<file path="src/rtl/decode_stage_if.sv">
// Fetch/writeback-to-decode and decode-to-execute signal bundle.
// No storage: pure wiring, zero latency.
// stall_o is the only backpressure signal: it tells fetch to hold its word.
interface decode_stage_if #(
  parameter int DATA_W = 16,
  parameter int PC_W   = 32
);
  // fetch side
  logic              if_valid;
  logic [15:0]       if_instr;
  logic [PC_W-1:0]   if_pc;
  logic              stall_o;
  // later-stage control and writeback
  logic              flush;
  logic              wb_en;
  logic [2:0]        wb_addr;
  logic [DATA_W-1:0] wb_data;
  // ID/EX bundle
  logic              id_valid;
  logic [PC_W-1:0]   id_pc;
  logic [5:0]        id_opcode;
  logic [2:0]        id_src;
  logic [2:0]        id_dst;
  logic [3:0]        id_shamt;
  logic [DATA_W-1:0] id_src_val;
  logic [DATA_W-1:0] id_dst_val;
  logic [3:0]        id_alu_op;
  logic              id_reg_write;
  logic              id_mem_read;
  logic              id_mem_write;
  logic              id_illegal;

  modport master (
    output if_valid, if_instr, if_pc, flush, wb_en, wb_addr, wb_data,
    input  stall_o, id_valid, id_pc, id_opcode, id_src, id_dst, id_shamt,
           id_src_val, id_dst_val, id_alu_op, id_reg_write, id_mem_read,
           id_mem_write, id_illegal
  );

  modport slave (
    input  if_valid, if_instr, if_pc, flush, wb_en, wb_addr, wb_data,
    output stall_o, id_valid, id_pc, id_opcode, id_src, id_dst, id_shamt,
           id_src_val, id_dst_val, id_alu_op, id_reg_write, id_mem_read,
           id_mem_write, id_illegal
  );
endinterface

</file>
<file path="src/rtl/decode_stage.sv">
// Decode stage: IF/ID register, 8x16 register file, load-use hazard detect, ID/EX register.
// Latency: word accepted into IF/ID at edge N is visible on id_* after edge N+1.
// Backpressure: stall_o holds fetch for one cycle on a load-use hazard; flush overrides stall.
module decode_stage #(
  parameter int DATA_W = 16,
  parameter int PC_W   = 32,
  parameter int NREGS  = 8
) (
  input logic           clk,
  input logic           rst,
  decode_stage_if.slave bus
);

  typedef struct packed {
    logic              valid;
    logic [PC_W-1:0]   pc;
    logic [5:0]        opcode;
    logic [2:0]        src;
    logic [2:0]        dst;
    logic [3:0]        shamt;
    logic [DATA_W-1:0] src_val;
    logic [DATA_W-1:0] dst_val;
    logic [3:0]        alu_op;
    logic              reg_write;
    logic              mem_read;
    logic              mem_write;
    logic              illegal;
  } idex_t;

  logic              ifid_valid;
  logic [15:0]       ifid_instr;
  logic [PC_W-1:0]   ifid_pc;
  logic [DATA_W-1:0] rf [NREGS];
  idex_t             id_q, id_d;

  logic [5:0]        opcode;
  logic [2:0]        src, dst;
  logic [3:0]        shamt;
  logic              rd_src, rd_dst, reg_write, mem_read, mem_write, illegal;
  logic [3:0]        alu_op;
  logic [DATA_W-1:0] src_raw, dst_raw;
  logic              stall;

  assign opcode = ifid_instr[15:10];
  assign src    = ifid_instr[9:7];
  assign dst    = ifid_instr[6:4];
  assign shamt  = ifid_instr[3:0];

  // Opcode decode: which operands are read and which control lines are raised
  always_comb begin
    rd_src    = 1'b0;
    rd_dst    = 1'b0;
    reg_write = 1'b0;
    mem_read  = 1'b0;
    mem_write = 1'b0;
    illegal   = 1'b0;
    alu_op    = 4'h0;
    case (opcode)
      6'h00: begin end
      6'h01: begin rd_src = 1'b1; reg_write = 1'b1; end
      6'h02, 6'h03, 6'h04, 6'h05: begin
        rd_src = 1'b1; rd_dst = 1'b1; reg_write = 1'b1;
      end
      6'h06, 6'h07: begin rd_dst = 1'b1; reg_write = 1'b1; end
      6'h08: begin rd_src = 1'b1; mem_read = 1'b1; reg_write = 1'b1; end
      6'h09: begin rd_src = 1'b1; rd_dst = 1'b1; mem_write = 1'b1; end
      default: illegal = 1'b1;
    endcase
    if (opcode >= 6'h01 && opcode <= 6'h07) alu_op = opcode[3:0];
  end

  // Register read with same-cycle write-through from writeback
  assign src_raw = (bus.wb_en && bus.wb_addr == src) ? bus.wb_data : rf[src];
  assign dst_raw = (bus.wb_en && bus.wb_addr == dst) ? bus.wb_data : rf[dst];

  // Load-use: the LDD now in ID/EX produces a register the IF/ID word reads.
  // mem_read is only ever set together with valid, so it identifies a live LDD.
  assign stall = !bus.flush && ifid_valid && id_q.mem_read &&
                 ((rd_src && src == id_q.dst) || (rd_dst && dst == id_q.dst));

  // IF/ID register: flush empties it, a stall freezes it
  always_ff @(posedge clk or posedge rst) begin
    if (rst) begin
      ifid_valid <= 1'b0;
      ifid_instr <= '0;
      ifid_pc    <= '0;
    end else if (bus.flush) begin
      ifid_valid <= 1'b0;
    end else if (!stall) begin
      ifid_valid <= bus.if_valid;
      ifid_instr <= bus.if_instr;
      ifid_pc    <= bus.if_pc;
    end
  end

  // Register file: one write port from writeback, cleared by reset
  always_ff @(posedge clk or posedge rst) begin
    if (rst) begin
      for (int i = 0; i < NREGS; i++) rf[i] <= '0;
    end else if (bus.wb_en) begin
      rf[bus.wb_addr] <= bus.wb_data;
    end
  end

  // Next ID/EX bundle: all-zero bubble unless a live, unstalled, unflushed word is decoded
  always_comb begin
    id_d = '0;
    if (ifid_valid && !stall && !bus.flush) begin
      id_d.valid     = 1'b1;
      id_d.pc        = ifid_pc;
      id_d.opcode    = opcode;
      id_d.src       = src;
      id_d.dst       = dst;
      id_d.shamt     = shamt;
      id_d.src_val   = rd_src ? src_raw : '0;
      id_d.dst_val   = rd_dst ? dst_raw : '0;
      id_d.alu_op    = alu_op;
      id_d.reg_write = reg_write;
      id_d.mem_read  = mem_read;
      id_d.mem_write = mem_write;
      id_d.illegal   = illegal;
    end
  end

  // ID/EX register
  always_ff @(posedge clk or posedge rst) begin
    if (rst) id_q <= '0;
    else     id_q <= id_d;
  end

  assign bus.stall_o      = stall;
  assign bus.id_valid     = id_q.valid;
  assign bus.id_pc        = id_q.pc;
  assign bus.id_opcode    = id_q.opcode;
  assign bus.id_src       = id_q.src;
  assign bus.id_dst       = id_q.dst;
  assign bus.id_shamt     = id_q.shamt;
  assign bus.id_src_val   = id_q.src_val;
  assign bus.id_dst_val   = id_q.dst_val;
  assign bus.id_alu_op    = id_q.alu_op;
  assign bus.id_reg_write = id_q.reg_write;
  assign bus.id_mem_read  = id_q.mem_read;
  assign bus.id_mem_write = id_q.mem_write;
  assign bus.id_illegal   = id_q.illegal;

endmodule
</file>
<file path="src/flat_wrapper.sv">
// flat-port wrapper written by rule: the top's interface ports become plain ports
module decode_stage_flat 
#(
  parameter int DATA_W = 16,
  parameter int PC_W   = 32,
  parameter int NREGS  = 8
)
  (clk, rst, bus_if_valid, bus_if_instr, bus_if_pc, bus_flush, bus_wb_en, bus_wb_addr, bus_wb_data, bus_stall_o, bus_id_valid, bus_id_pc, bus_id_opcode, bus_id_src, bus_id_dst, bus_id_shamt, bus_id_src_val, bus_id_dst_val, bus_id_alu_op, bus_id_reg_write, bus_id_mem_read, bus_id_mem_write, bus_id_illegal);
  decode_stage_if #(.DATA_W(DATA_W), .PC_W(PC_W)) bus_i ();
  input logic clk;
  input logic rst;
  input wire logic [$bits(bus_i.if_valid)-1:0] bus_if_valid;
  input wire logic [$bits(bus_i.if_instr)-1:0] bus_if_instr;
  input wire logic [$bits(bus_i.if_pc)-1:0] bus_if_pc;
  input wire logic [$bits(bus_i.flush)-1:0] bus_flush;
  input wire logic [$bits(bus_i.wb_en)-1:0] bus_wb_en;
  input wire logic [$bits(bus_i.wb_addr)-1:0] bus_wb_addr;
  input wire logic [$bits(bus_i.wb_data)-1:0] bus_wb_data;
  output wire logic [$bits(bus_i.stall_o)-1:0] bus_stall_o;
  output wire logic [$bits(bus_i.id_valid)-1:0] bus_id_valid;
  output wire logic [$bits(bus_i.id_pc)-1:0] bus_id_pc;
  output wire logic [$bits(bus_i.id_opcode)-1:0] bus_id_opcode;
  output wire logic [$bits(bus_i.id_src)-1:0] bus_id_src;
  output wire logic [$bits(bus_i.id_dst)-1:0] bus_id_dst;
  output wire logic [$bits(bus_i.id_shamt)-1:0] bus_id_shamt;
  output wire logic [$bits(bus_i.id_src_val)-1:0] bus_id_src_val;
  output wire logic [$bits(bus_i.id_dst_val)-1:0] bus_id_dst_val;
  output wire logic [$bits(bus_i.id_alu_op)-1:0] bus_id_alu_op;
  output wire logic [$bits(bus_i.id_reg_write)-1:0] bus_id_reg_write;
  output wire logic [$bits(bus_i.id_mem_read)-1:0] bus_id_mem_read;
  output wire logic [$bits(bus_i.id_mem_write)-1:0] bus_id_mem_write;
  output wire logic [$bits(bus_i.id_illegal)-1:0] bus_id_illegal;
  assign bus_i.if_valid = bus_if_valid;
  assign bus_i.if_instr = bus_if_instr;
  assign bus_i.if_pc = bus_if_pc;
  assign bus_i.flush = bus_flush;
  assign bus_i.wb_en = bus_wb_en;
  assign bus_i.wb_addr = bus_wb_addr;
  assign bus_i.wb_data = bus_wb_data;
  assign bus_stall_o = bus_i.stall_o;
  assign bus_id_valid = bus_i.id_valid;
  assign bus_id_pc = bus_i.id_pc;
  assign bus_id_opcode = bus_i.id_opcode;
  assign bus_id_src = bus_i.id_src;
  assign bus_id_dst = bus_i.id_dst;
  assign bus_id_shamt = bus_i.id_shamt;
  assign bus_id_src_val = bus_i.id_src_val;
  assign bus_id_dst_val = bus_i.id_dst_val;
  assign bus_id_alu_op = bus_i.id_alu_op;
  assign bus_id_reg_write = bus_i.id_reg_write;
  assign bus_id_mem_read = bus_i.id_mem_read;
  assign bus_id_mem_write = bus_i.id_mem_write;
  assign bus_id_illegal = bus_i.id_illegal;
  decode_stage #(.DATA_W(DATA_W), .PC_W(PC_W), .NREGS(NREGS)) u_core (.clk(clk), .rst(rst), .bus(bus_i));
endmodule
</file>
<file path="config.mk">
export PLATFORM = ihp-sg13g2
export DESIGN_NAME = decode_stage_flat
export DESIGN_NICKNAME = d
export VERILOG_FILES = /design/src/rtl/decode_stage_if.sv /design/src/rtl/decode_stage.sv /design/src/flat_wrapper.sv
export SDC_FILE = /design/constraint.sdc
export NUM_CORES = 1
export LEC_CHECK = 0
export BUFFER_PORTS_ARGS = -buffer_cell sg13g2_buf_4
export CORE_MARGIN = 20
export CORE_UTILIZATION = 50
export CTS_CLUSTER_DIAMETER = 100
export DETAILED_ROUTE_END_ITERATION = 7
export PLACE_DENSITY = 0.69
export SETUP_SLACK_MARGIN = 0.4
export SKIP_CTS_REPAIR_TIMING = 1
export SLEW_MARGIN = 10
export SYNTH_ARGS = -nofsm -noshare
export SYNTH_HDL_FRONTEND = slang
export SYNTH_SLANG_ARGS = --single-unit
</file>
<file path="constraint.sdc">
create_clock -name clk -period 5.4 [get_ports clk]
set_input_delay 0 -clock clk [delete_from_list [all_inputs] [get_ports clk]]
set_output_delay 0 -clock clk [all_outputs]
set_load 0.05 [all_outputs]
</file>
==> impl_metrics.sql, run 1 <==
INSERT INTO impl_metrics (metric_group, metric, value, unit) VALUES
('outcome', 'outcome', 'completed', ''),
('logic_synthesis', 'synth_sequential_area_ratio', '52.1', '%'),
('timing', 'setup_viol', '0', ''),
('floorplanning', 'die_area', '69300', 'um2'),
('timing', 'hold-worst-slack', '0.0165', 'ns'),
('worst_setup_path', 'worst_path_dominant_cell_family', 'buffers and inverters', ''),
('finish', 'nNetsFinal', '1649', ''),
('logic_synthesis', 'netlist.area_leader.share', '52.1', '%'),
('worst_setup_path', 'path_common_cell', 'sg13g2_buf_1', ''),
('grt', 'grt_antenna_before_repair', '0', ''),
('logic_synthesis', 'syn-cell-area', '24900', 'um2'),
('placed_design', 'place.gp.congestion', '0.524', ''),
('route', 'detail_route.wirelength', '54100', 'um'),
('finish', 'multi_input_comb_area', '10000', 'um2'),
('grt', 'global_route.overflow_total', '0', ''),
('timing', 'report.final.hold_viol_count', '0', ''),
('route', 'postRouteAntennaNets', '0', ''),
('worst_setup_path', 'ff2ff_setup_slack', '3.35', 'ns'),
('job', 'cap_violations', '0', ''),
('floorplanning', 'initial_utilization', '51.1', '%'),
('power_and_ir_drop', 'leakagePower', '1.41', 'uW'),
('route', 'drc_violation_total_after_the_first_tritonroute_iteration', '631', ''),
('logic_synthesis', 'yosys_most_used_dff', 'sg13g2_dfrbpq_1', ''),
('clock_network', 'cts_buffer_depth', '3', ''),
('route', 'avgRoutedWirePerCell', '34.2', 'um'),
('timing', 'fin_crit_sh', '39.7', '%'),
('floorplanning', 'die_height', '263', 'um'),
('clock_network', 'tritoncts_buffer_count', '43', ''),
('power_and_ir_drop', 'pwr_density_cell', '183', 'nW/um2'),
('finish', 'post_layout_nonfiller_instances', '1583', ''),
('worst_setup_path', 'cp-start-kind', 'flip-flop', ''),
('worst_setup_path', 'cp_max_fo', '8', ''),
('timing', 'drv_slew', '0', ''),
('finish', 'seq_area', '13000', 'um2'),
('route', 'firstDrtPassIters', '5', ''),
('worst_setup_path', 'timing.critical_path.cells', 'buf_1 > and2_1 > mux2_1 > nand3_1 > a21oi_2 > buf_1 > buf_1 > nor2b_1 > buf_4', ''),
('logic_synthesis', 'synth.avg_cell_area', '20.0', 'um2'),
('finish', 'finalInstanceArea', '30500', 'um2'),
('worst_setup_path', 'critPathArrivalTime', '2.14', 'ns'),
('logic_synthesis', 'syn-instance-count', '1245', ''),
('logic_synthesis', 'synth_cell_types', '32', ''),
('placed_design', 'postPlaceCellArea', '27300', 'um2'),
('worst_setup_path', 'rr_startpoint', 'u_core.ifid_instr[13]', ''),
('placed_design', 'place.detailed.instances', '1463', ''),
('timing', 'pins_over_their_fanout_limit', '0', ''),
('timing', 'fin_skew', '0.0109', 'ns'),
('timing', 'finalSetupTns', '0', 'ns'),
('logic_synthesis', 'synth.yosys.warnings', '1', ''),
('logic_synthesis', 'synthDominantAreaCellType', 'sg13g2_dfrbpq_1', ''),
('power_and_ir_drop', 'finalPower', '5590', 'uW'),
('worst_setup_path', 'timing.reg2reg.worst_path_depth', '10', ''),
('clock_network', 'cts-htree-levels', '3', ''),
('worst_setup_path', 'critPathSlowestCell', 'sg13g2_nand3_1', ''),
('logic_synthesis', 'synthesis.nets', '1317', ''),
('power_and_ir_drop', 'irDropWorstVdd', '2.70', 'mV'),
('finish', 'drive_gt1_share', '13.9', '%'),
('worst_setup_path', 'critPathCapture', 'bus_stall_o', ''),
('worst_setup_path', 'worstSetupPathDepth', '9', ''),
('grt', 'number_of_global_route_vias_before_repair', '10600', ''),
('grt', 'track_usage', '9.86', '%'),
('timing', 'period_minus_slack', '2.14', 'ns'),
('floorplanning', 'num_tap_cells', '0', ''),
('worst_setup_path', 'worst-path-buf-inv', '4', ''),
('worst_setup_path', 'cp_data_required_time', '5.40', 'ns'),
('placed_design', 'portBuffers', '160', ''),
('timing', 'timing.fmax', '0.467', 'GHz'),
('grt', 'wire_length_of_the_first_global_routing_pass', '79700', 'um'),
('logic_synthesis', 'post_synth_main_area_contributors', 'sg13g2_dfrbpq_1 (52%), sg13g2_mux2_1 (11%), sg13g2_mux4_1 (9.8%)', ''),
('worst_setup_path', 'worstSetupStartpoint', 'u_core.ifid_instr[13]', ''),
('route', 'remaining_design_rule_violation_count', '0', ''),
('floorplanning', 'io_pins', '162', '');
## final cells by class
class                           count  area share (%)
Multi-Input combinational cell    739            32.8
Tie cell                            1          0.0238
Clock buffer                       50            6.79
Inverter                          103            1.86
Timing Repair Buffer              424            16.0
Clock inverter                      1          0.0178
Sequential cell                   265            42.6
## report_power, final
| group | switching, uW | internal [uW] | total [uW] |
|---|---|---|---|
| logic | 292 | 396 | 689 |
| clock network | 602 | 1220 | 1820 |
| registers | 129 | 2950 | 3080 |
| total | 1020 | 4570 | 5590 |
## worst min path at each step
stage	startpoint	to	slack, ns	cells after the start
final	bus_flush	u_core.ifid_pc[11]	0.02	4
after global routing	bus_wb_en	u_core.rf[11]	0.02	3
after CTS	bus_if_instr[15]	u_core.ifid_instr[15]	-0.15	3
after detailed placement	bus_if_instr[15]	u_core.ifid_instr[15]	0.19	3
after global placement	bus_if_instr[15]	u_core.ifid_instr[15]	0.19	3
after floorplan	bus_if_instr[14]	u_core.ifid_instr[14]	0.10	2
## kinds of logic (layout without fill, tap and decap cells)
| family | after synthesis | count (layout) | share of synthesized area [%] |
|---|---|---|---|
| buffers and inverters | 240 | 578 | 7.79 |
| other | 1 | 1 | 0.0291 |
| muxes | 209 | 209 | 20.3 |
| xor gates and xnor gates | 13 | 13 | 0.757 |
| AOI/OAI and AO/OA | 166 | 166 | 6.08 |
| and+or+nand+nor | 351 | 351 | 12.9 |
| DFF | 265 | 265 | 52.1 |
## through the flow
stage,utilization [%],setup slack (ns)
2_1_floorplan,-,0.717
3_3_place_gp,55.9,3.60
4_1_cts,60.1,3.23
6_report,62.5,3.26
3_5_place_dp,55.9,3.53
5_1_grt,62.5,3.02
## cell usage after synthesis, types with 3 or more instances
master / n
sg13g2_a21oi_1: 99
sg13g2_and2_1: 39
sg13g2_and3_1: 12
sg13g2_and4_1: 3
sg13g2_buf_1: 69
sg13g2_buf_2: 42
sg13g2_buf_4: 13
sg13g2_buf_8: 13
sg13g2_dfrbpq_1: 265
sg13g2_inv_1: 100
sg13g2_inv_2: 3
sg13g2_mux2_1: 145
sg13g2_mux4_1: 64
sg13g2_nand2_1: 44
sg13g2_nand3_1: 67
sg13g2_nand4_1: 51
sg13g2_nor2_1: 35
sg13g2_nor3_1: 84
sg13g2_nor4_1: 5
sg13g2_o21ai_1: 65
sg13g2_xnor2_1: 10
sg13g2_xor2_1: 3
## sequential cells by signal, indices dropped and copies added (netlist names), 4 cells and up
signal and cells:
u_core.bus.id_dst_val 16, u_core.rf 128, u_core.bus.id_src_val 16, u_core.ifid_instr 16, u_core.bus.id_opcode 6, u_core.bus.id_pc 32
u_core.ifid_pc 32, u_core.bus.id_shamt 4
## metal layers
| metal | wire length, um | track usage (%) |
|---|---|---|
| Metal4 | 2400 | 0.408 |
| Metal2 | 27500 | 24.0 |
| Metal5 | 30 | 0 |
| Metal3 | 24100 | 15.9 |
## worst register-to-register path: stages (launching register included)
cell and delay (ns):
sg13g2_dfrbpq_1 0.18, sg13g2_buf_1 0.15, sg13g2_and2_1 0.14, sg13g2_mux2_1 0.13, sg13g2_nand3_1 0.28, sg13g2_buf_1 0.21
sg13g2_buf_1 0.14, sg13g2_buf_1 0.14, sg13g2_nand4_1 0.09, sg13g2_nand3_1 0.08, sg13g2_dlygate4sd3_1 0.39
## cells in the final DEF, fill, tap and decap left out, types with 5 or more instances in the layout
master	n
sg13g2_inv_1	101
sg13g2_nand4_1	51
sg13g2_mux4_1	64
sg13g2_nand3_1	67
sg13g2_dfrbpq_1	265
sg13g2_o21ai_1	65
sg13g2_dlygate4sd3_1	69
sg13g2_mux2_1	145
sg13g2_and2_1	39
sg13g2_xnor2_1	10
sg13g2_nand2_1	44
sg13g2_buf_8	9
sg13g2_buf_1	195
sg13g2_buf_16	41
sg13g2_a21oi_1	99
sg13g2_and3_1	12
sg13g2_nor3_1	84
sg13g2_nor4_1	5
sg13g2_nor2_1	35
sg13g2_buf_4	160
No activity file was read; power rests on OpenSTA's default activity.
==> run 2, diff against run 1 <==
==> constraint.sdc (replaced) <==
create_clock -name clk -period 2.1 [get_ports clk]
set_input_delay 0 -clock clk [delete_from_list [all_inputs] [get_ports clk]]
set_output_delay 0 -clock clk [all_outputs]
set_load 0.05 [all_outputs]
==> run 2 against run 1 <==
  * Clock-buffer cell count is the same
  * Via count grew 0.95%
  * Hold slack better by 0.084 ns
  * Setup slack got worse by 2.8 ns
  * Register-to-register slack got worse by 2.9 ns
  * Total power grew to 2.6 times the previous value
  * Clock power rose to 2.6 times the previous value
  * Utilization grew 0.49 points
  * Combinational power grew to 2.6 times the previous value
  * Non-clock buffer count increased by 20
  * Wire length is 0.20% higher
  * Highest routed layer unchanged
==> impl_metrics.sql, run 2 (synthesis gave the netlist of run 1 again) <==
INSERT INTO impl_metrics (metric_group, metric, value, unit) VALUES
('grt', 'track_usage', '9.90', '%'),
('worst_setup_path', 'critPathSlowestCell', 'sg13g2_dfrbpq_1', ''),
('placed_design', 'place.detailed.instances', '1478', ''),
('route', 'vias', '10800', ''),
('timing', 'worst_pin_slew', '0.645', 'ns'),
('worst_hold_path', 'holdCritStartpoint', 'bus_wb_en', ''),
('worst_setup_path', 'cp_data_required_time', '2.10', 'ns'),
('clock_network', 'clk-insertion-delay-late', '0.31', 'ns'),
('worst_setup_path', 'crit_path_end_kind', 'primary output', ''),
('finish', 'final.fill_count', '2257', ''),
('timing', 'finalSetupTns', '0', 'ns'),
('clock_network', 'clock_sinks', '265', ''),
('timing', 'report.final.hold_viol_count', '0', ''),
('finish', 'nNetsFinal', '1669', ''),
('clock_network', 'clock_tree_root_driver_cell', 'sg13g2_buf_8', ''),
('finish', 'drive_gt1_share', '15.7', '%'),
('timing', 'fin_crit_sh', '77.0', '%'),
('worst_hold_path', 'hold-path-endpoint', 'u_core.bus.id_dst_val[8]', ''),
('timing', 'fin_skew', '0.0110', 'ns'),
('timing', 'grt_setup_unrepaired', 'true', ''),
('route', 'remaining_design_rule_violation_count', '0', ''),
('worst_setup_path', 'timing.reg2reg.worst_path_depth', '7', ''),
('clock_network', 'tritoncts_buffer_count', '43', ''),
('worst_setup_path', 'cp-start-kind', 'flip-flop', ''),
('worst_hold_path', 'hp-class', 'in -> reg', ''),
('placed_design', 'postPlaceCellArea', '27500', 'um2'),
('worst_setup_path', 'cpPeakStageDelay', '0.23', 'ns'),
('finish', 'layout_common_cells', 'sg13g2_dfrbpq_1 (265), sg13g2_buf_1 (186), sg13g2_buf_4 (165)', ''),
('floorplanning', 'die_height', '263', 'um'),
('floorplanning', 'die_width', '263', 'um'),
('timing', 'pins_over_their_fanout_limit', '0', ''),
('worst_setup_path', 'critPathArrivalTime', '1.62', 'ns'),
('route', 'postRouteAntennaNets', '0', ''),
('finish', 'register_containing_the_most_flip_flops_in_the_final_layout', 'u_core.rf', ''),
('finish', 'finalInstanceArea', '30700', 'um2'),
('floorplanning', 'num_tap_cells', '0', ''),
('worst_setup_path', 'timing.critical_path.cells', 'buf_2 > and2_1 > mux2_1 > nand3_1 > buf_4 > a21oi_2 > buf_4 > nor2b_1 > buf_4', ''),
('route', 'detail_route.wirelength', '54200', 'um'),
('finish', 'diodes', '0', ''),
('placed_design', 'place.gp.congestion', '0.530', ''),
('finish', 'largest_register_ffs', '128', ''),
('worst_setup_path', 'worst_path_dominant_cell_family', 'buffers and inverters', ''),
('worst_setup_path', 'rr_startpoint', 'u_core.ifid_instr[4]', ''),
('finish', 'layout.cells.most_common', 'sg13g2_dfrbpq_1', ''),
('floorplanning', 'die_area', '69300', 'um2'),
('clock_network', 'cts_buffer_depth', '3', ''),
('floorplanning', 'design.core.area', '48800', 'um2'),
('power_and_ir_drop', 'irDropWorstVdd', '8.04', 'mV'),
('job', 'cap_violations', '0', ''),
('grt', 'number_of_global_route_vias_before_repair', '10800', ''),
('route', 'firstDrtPassIters', '5', ''),
('clock_network', 'clkSlewWorstSetupHoldPaths', '0.03', 'ns'),
('finish', 'areaGrowthSynthToFinish', '23.3', '%'),
('floorplanning', 'io_pins', '162', ''),
('worst_setup_path', 'r2r-end', 'u_core.bus.id_dst_val[14]', ''),
('power_and_ir_drop', 'leakagePower', '1.40', 'uW'),
('outcome', 'outcome', 'completed', ''),
('floorplanning', 'row_count', '58', ''),
('worst_hold_path', 'hold-path-cell-count', '4', ''),
('placed_design', 'portBuffers', '160', ''),
('grt', 'wire_length_of_the_first_global_routing_pass', '80000', 'um'),
('worst_setup_path', 'ff2ff_setup_slack', '0.50', 'ns'),
('timing', 'drv_slew', '0', ''),
('route', 'drc_violation_total_after_the_first_tritonroute_iteration', '638', ''),
('timing', 'timing.fmax', '0.618', 'GHz'),
('clock_network', 'cts-htree-levels', '3', ''),
('placed_design', 'final_hpwl_dp', '40500', 'um'),
('worst_setup_path', 'path_common_cell', 'sg13g2_buf_4', ''),
('finish', 'post_layout_nonfiller_instances', '1603', ''),
('timing', 'slew_headroom', '74.3', '%'),
('finish', 'multi_input_comb_area', '10000', 'um2'),
('route', 'avgViaCountPerCell', '6.71', ''),
('grt', 'largest_net_degree_at_the_start_of_global_routing', '9', ''),
('worst_setup_path', 'worstSetupPathDepth', '9', ''),
('worst_setup_path', 'cp_max_fo', '7', ''),
('clock_network', 'cts_tree', 'done', ''),
('worst_setup_path', 'worst-path-buf-inv', '4', ''),
('finish', 'seq_area', '13000', 'um2'),
('worst_setup_path', 'timing.setup.critical_path_class', 'reg -> out', ''),
('grt', 'grt_antenna_before_repair', '0', ''),
('route', 'avgRoutedWirePerCell', '33.8', 'um'),
('timing', 'setup_viol', '0', ''),
('floorplanning', 'initial_utilization', '51.1', '%'),
('timing', 'period_minus_slack', '1.62', 'ns'),
('power_and_ir_drop', 'pwr_density_cell', '468', 'nW/um2'),
('grt', 'global_route.overflow_total', '0', '');
## run 2: changes by cell type in the layout (fill, tap and decap cells not counted), sizes merged
| cell | change |
|---|---|
| dlygate4sd3 | -1 |
| buf | +21 |
## run 2: power by group
group          internal, uW  switching (uW)  total (uW)
sequential             7590             341        7930
combinational          1030             746        1770
clock                  3140            1550        4690
## run 2: stage by stage
step / utilization (%) / hold WS (ns) / total power (uW) / setup slack, ns
after floorplan: - / 0.103 / 9160 / 0.730
after global placement: 56.2 / 0.179 / 9600 / 0.463
after detailed placement: 56.2 / 0.181 / 9640 / 0.459
after CTS: 60.5 / -0.156 / 14300 / 0.196
after global routing: 62.9 / 0.0769 / 14800 / 0.360
final: 62.9 / 0.100 / 14400 / 0.483
## run 2: worst max-delay path by stage
stage               slack (ns)                       end                   from
floorplan                 0.73   u_core.bus.id_alu_op[0]                    rst
global placement          0.46  u_core.bus.id_src_val[9]   u_core.ifid_instr[7]
detailed placement        0.46  u_core.bus.id_src_val[9]   u_core.ifid_instr[7]
CTS                       0.20               bus_stall_o  u_core.ifid_instr[13]
global route              0.36               bus_stall_o   u_core.ifid_instr[6]
finish                    0.48               bus_stall_o  u_core.ifid_instr[13]
## run 2: area by class of cell
class,instances,area share (%)
clock buffers,50,6.74
clock inverters,1,0.0177
inverters,103,1.86
multi-input cells,739,32.5
flip-flops and latches,265,42.2
tie cells,1,0.0236
repair buffers,444,16.6
## run 2: routing by layer
layer   global-route usage, %  up-vias  wire (um)  share of wire [%]
Metal1                      -     5365          -                  -
Metal2                   24.7     5046      28700                 53
Metal4                  0.584        5       2390                4.4
Metal5                      0        -         16              0.030
Metal3                   15.4      334      23100                 43
## run 2: tightest hold or removal path: cells and delay by family
family	cells	cell delay (ns)
buffers and inverters	1	0.08
and+or+nand+nor	3	0.30
==> run 3, diff against run 2 <==
==> constraint.sdc (replaced) <==
create_clock -name clk -period 1.7 [get_ports clk]
set_input_delay 0 -clock clk [delete_from_list [all_inputs] [get_ports clk]]
set_output_delay 0 -clock clk [all_outputs]
set_load 0.05 [all_outputs]
==> run 3 against run 2 <==
  * Critical path type unchanged
  * Hold slack worse by 0.044 ns
  * Final cell count up 2.2%
  * Non-clock buffer count rose by 36
==> impl_metrics.sql, run 3 (synthesis gave the netlist of run 1 again) <==
INSERT INTO impl_metrics (metric_group, metric, value, unit) VALUES
('clock_network', 'tritoncts_buffer_count', '43', ''),
('worst_setup_path', 'crit_path_end_kind', 'primary output', ''),
('timing', 'fin_crit_sh', '88.3', '%'),
('route', 'remaining_design_rule_violation_count', '0', ''),
('grt', 'wire_length_of_the_first_global_routing_pass', '81000', 'um'),
('floorplanning', 'num_tap_cells', '0', ''),
('worst_setup_path', 'critPathSlowestCell', 'sg13g2_dfrbpq_1', ''),
('finish', 'largest_register_ffs', '128', ''),
('finish', 'finalInstanceArea', '31500', 'um2'),
('timing', 'report.final.hold_viol_count', '0', ''),
('route', 'firstDrtPassIters', '5', ''),
('floorplanning', 'die_height', '263', 'um'),
('finish', 'layout_common_cells', 'sg13g2_dfrbpq_1 (258), sg13g2_buf_4 (185), sg13g2_buf_1 (167)', ''),
('route', 'vias', '11000', ''),
('worst_setup_path', 'path_common_cell', 'sg13g2_buf_8', ''),
('route', 'metal2Wirelength', '29600', 'um'),
('route', 'metal4_length', '2350', 'um'),
('worst_setup_path', 'cp-start-kind', 'flip-flop', ''),
('power_and_ir_drop', 'finalPower', '17800', 'uW'),
('floorplanning', 'design.core.area', '48800', 'um2'),
('grt', 'largest_net_degree_at_the_start_of_global_routing', '9', ''),
('grt', 'track_usage', '9.99', '%'),
('floorplanning', 'row_count', '58', ''),
('route', 'avgRoutedWirePerCell', '33.9', 'um'),
('route', 'detail_route.wirelength', '55500', 'um'),
('timing', 'grt_setup_unrepaired', 'true', ''),
('worst_setup_path', 'cp_max_fo', '7', ''),
('clock_network', 'cts_tree', 'done', ''),
('worst_setup_path', 'critPathArrivalTime', '1.50', 'ns'),
('grt', 'number_of_global_route_vias_before_repair', '10700', ''),
('timing', 'period_minus_slack', '1.50', 'ns'),
('worst_hold_path', 'hp-class', 'in -> async', ''),
('worst_setup_path', 'timing.critical_path.cells', 'buf_2 > or4_1 > and4_2 > nand2_2 > a21oi_2 > buf_8 > nor2b_2 > buf_8', ''),
('grt', 'grt_antenna_before_repair', '0', ''),
('worst_setup_path', 'worst_path_dominant_cell_family', 'simple AND/OR/NAND/NOR gates', ''),
('power_and_ir_drop', 'leakagePower', '1.37', 'uW'),
('placed_design', 'place.gp.congestion', '0.534', ''),
('route', 'routed-wl-metal3', '23500', 'um'),
('route', 'postRouteAntennaNets', '0', ''),
('placed_design', 'postPlaceCellArea', '27700', 'um2'),
('floorplanning', 'die_width', '263', 'um'),
('finish', 'final_core_utilization', '64.6', '%'),
('outcome', 'outcome', 'completed', ''),
('power_and_ir_drop', 'pwr_density_cell', '566', 'nW/um2'),
('floorplanning', 'initial_utilization', '51.1', '%'),
('timing', 'hold-worst-slack', '0.0561', 'ns'),
('timing', 'timing.fmax', '0.666', 'GHz'),
('power_and_ir_drop', 'irDropWorstVdd', '13.4', 'mV'),
('grt', 'global_route.overflow_total', '0', ''),
('clock_network', 'clkSlewWorstSetupHoldPaths', '0.03', 'ns'),
('timing', 'setup_viol', '0', ''),
('finish', 'diodes', '0', ''),
('timing', 'final.setup.worst_slack', '0.198', 'ns'),
('route', 'avgViaCountPerCell', '6.71', ''),
('timing', 'fin_skew', '0.00992', 'ns'),
('finish', 'layout.cells.most_common', 'sg13g2_dfrbpq_1', ''),
('timing', 'pins_over_their_fanout_limit', '0', ''),
('worst_setup_path', 'cpPeakStageDelay', '0.19', 'ns'),
('timing', 'worst_pin_slew', '0.615', 'ns'),
('clock_network', 'cts-htree-levels', '3', ''),
('floorplanning', 'die_area', '69300', 'um2'),
('clock_network', 'cts_buffer_depth', '3', ''),
('timing', 'drv_slew', '0', ''),
('floorplanning', 'io_pins', '162', ''),
('timing', 'slew_headroom', '75.5', '%'),
('clock_network', 'clock_tree_root_driver_cell', 'sg13g2_buf_8', ''),
('finish', 'drive_gt1_share', '20.3', '%'),
('clock_network', 'clock_sinks', '265', ''),
('route', 'drc_violation_total_after_the_first_tritonroute_iteration', '639', ''),
('worst_setup_path', 'cp_data_required_time', '1.70', 'ns'),
('job', 'cap_violations', '0', ''),
('clock_network', 'clk-insertion-delay-late', '0.31', 'ns'),
('placed_design', 'portBuffers', '160', ''),
('finish', 'register_containing_the_most_flip_flops_in_the_final_layout', 'u_core.rf', ''),
('placed_design', 'pre_cts_ws', '0.193', 'ns'),
('worst_setup_path', 'worst-path-buf-inv', '3', ''),
('finish', 'areaGrowthSynthToFinish', '26.5', '%'),
('placed_design', 'final_hpwl_dp', '40400', 'um'),
('finish', 'nNetsFinal', '1705', ''),
('worst_setup_path', 'timing.setup.critical_path_class', 'reg -> out', '');
==> run 3: worst paths after layout <==
check | from | end | slack, ns | cells after the start
worst max-delay path | u_core.ifid_instr[11] | bus_stall_o | 0.20 | 8
worst min-delay path | rst | u_core.rf[107] | 0.06 | 3
worst max register to register | u_core.ifid_instr[11] | u_core.bus.id_pc[2] | 0.31 | 9
worst min register to register | u_core.ifid_pc[7] | u_core.bus.id_pc[7] | 0.28 | 2
max in group asynchronous | rst | u_core.rf[18] | 1.09 | 5
min in group clk | bus_wb_addr[2] | u_core.rf[62] | 0.12 | 3
==> run 3: final cells by class <==
class	instances	area (um2)
inverters	103	582
fillers	2194	17300
tie cells	1	7.26
clock inverters	1	5.44
repair buffers	480	5770
clock buffers	50	2070
flip-flops and latches	265	13000
multi-input cells	739	10100
==> run 3: tightest hold or removal path, stage by stage <==
cell	delay, ns
sg13g2_buf_4	0.07
sg13g2_inv_8	0.05
sg13g2_buf_1	0.12
==> run 3: per-stage QoR <==
stage	instances	setup TNS (ns)
final	1639	0
after global routing	1639	0
after CTS	1546	-0.0370
after detailed placement	1495	0
after global placement	1495	0
after floorplan	1245	0
==> run 3: layer usage <==
layer / part of all wire, % / GRT usage [%] / up-vias
Metal2: 53 / 25.5 / 5154
Metal4: 4.2 / 0.201 / 4
Metal5: 0.065 / 0 / -
Metal3: 42 / 15.3 / 380
Metal1: - / - / 5456
==> run 3: where the power goes <==
| part | internal, uW | total (uW) | switching (uW) |
|---|---|---|---|
| logic | 1300 | 2280 | 974 |
| clock network | 3880 | 5780 | 1900 |
| registers | 9380 | 9780 | 404 |
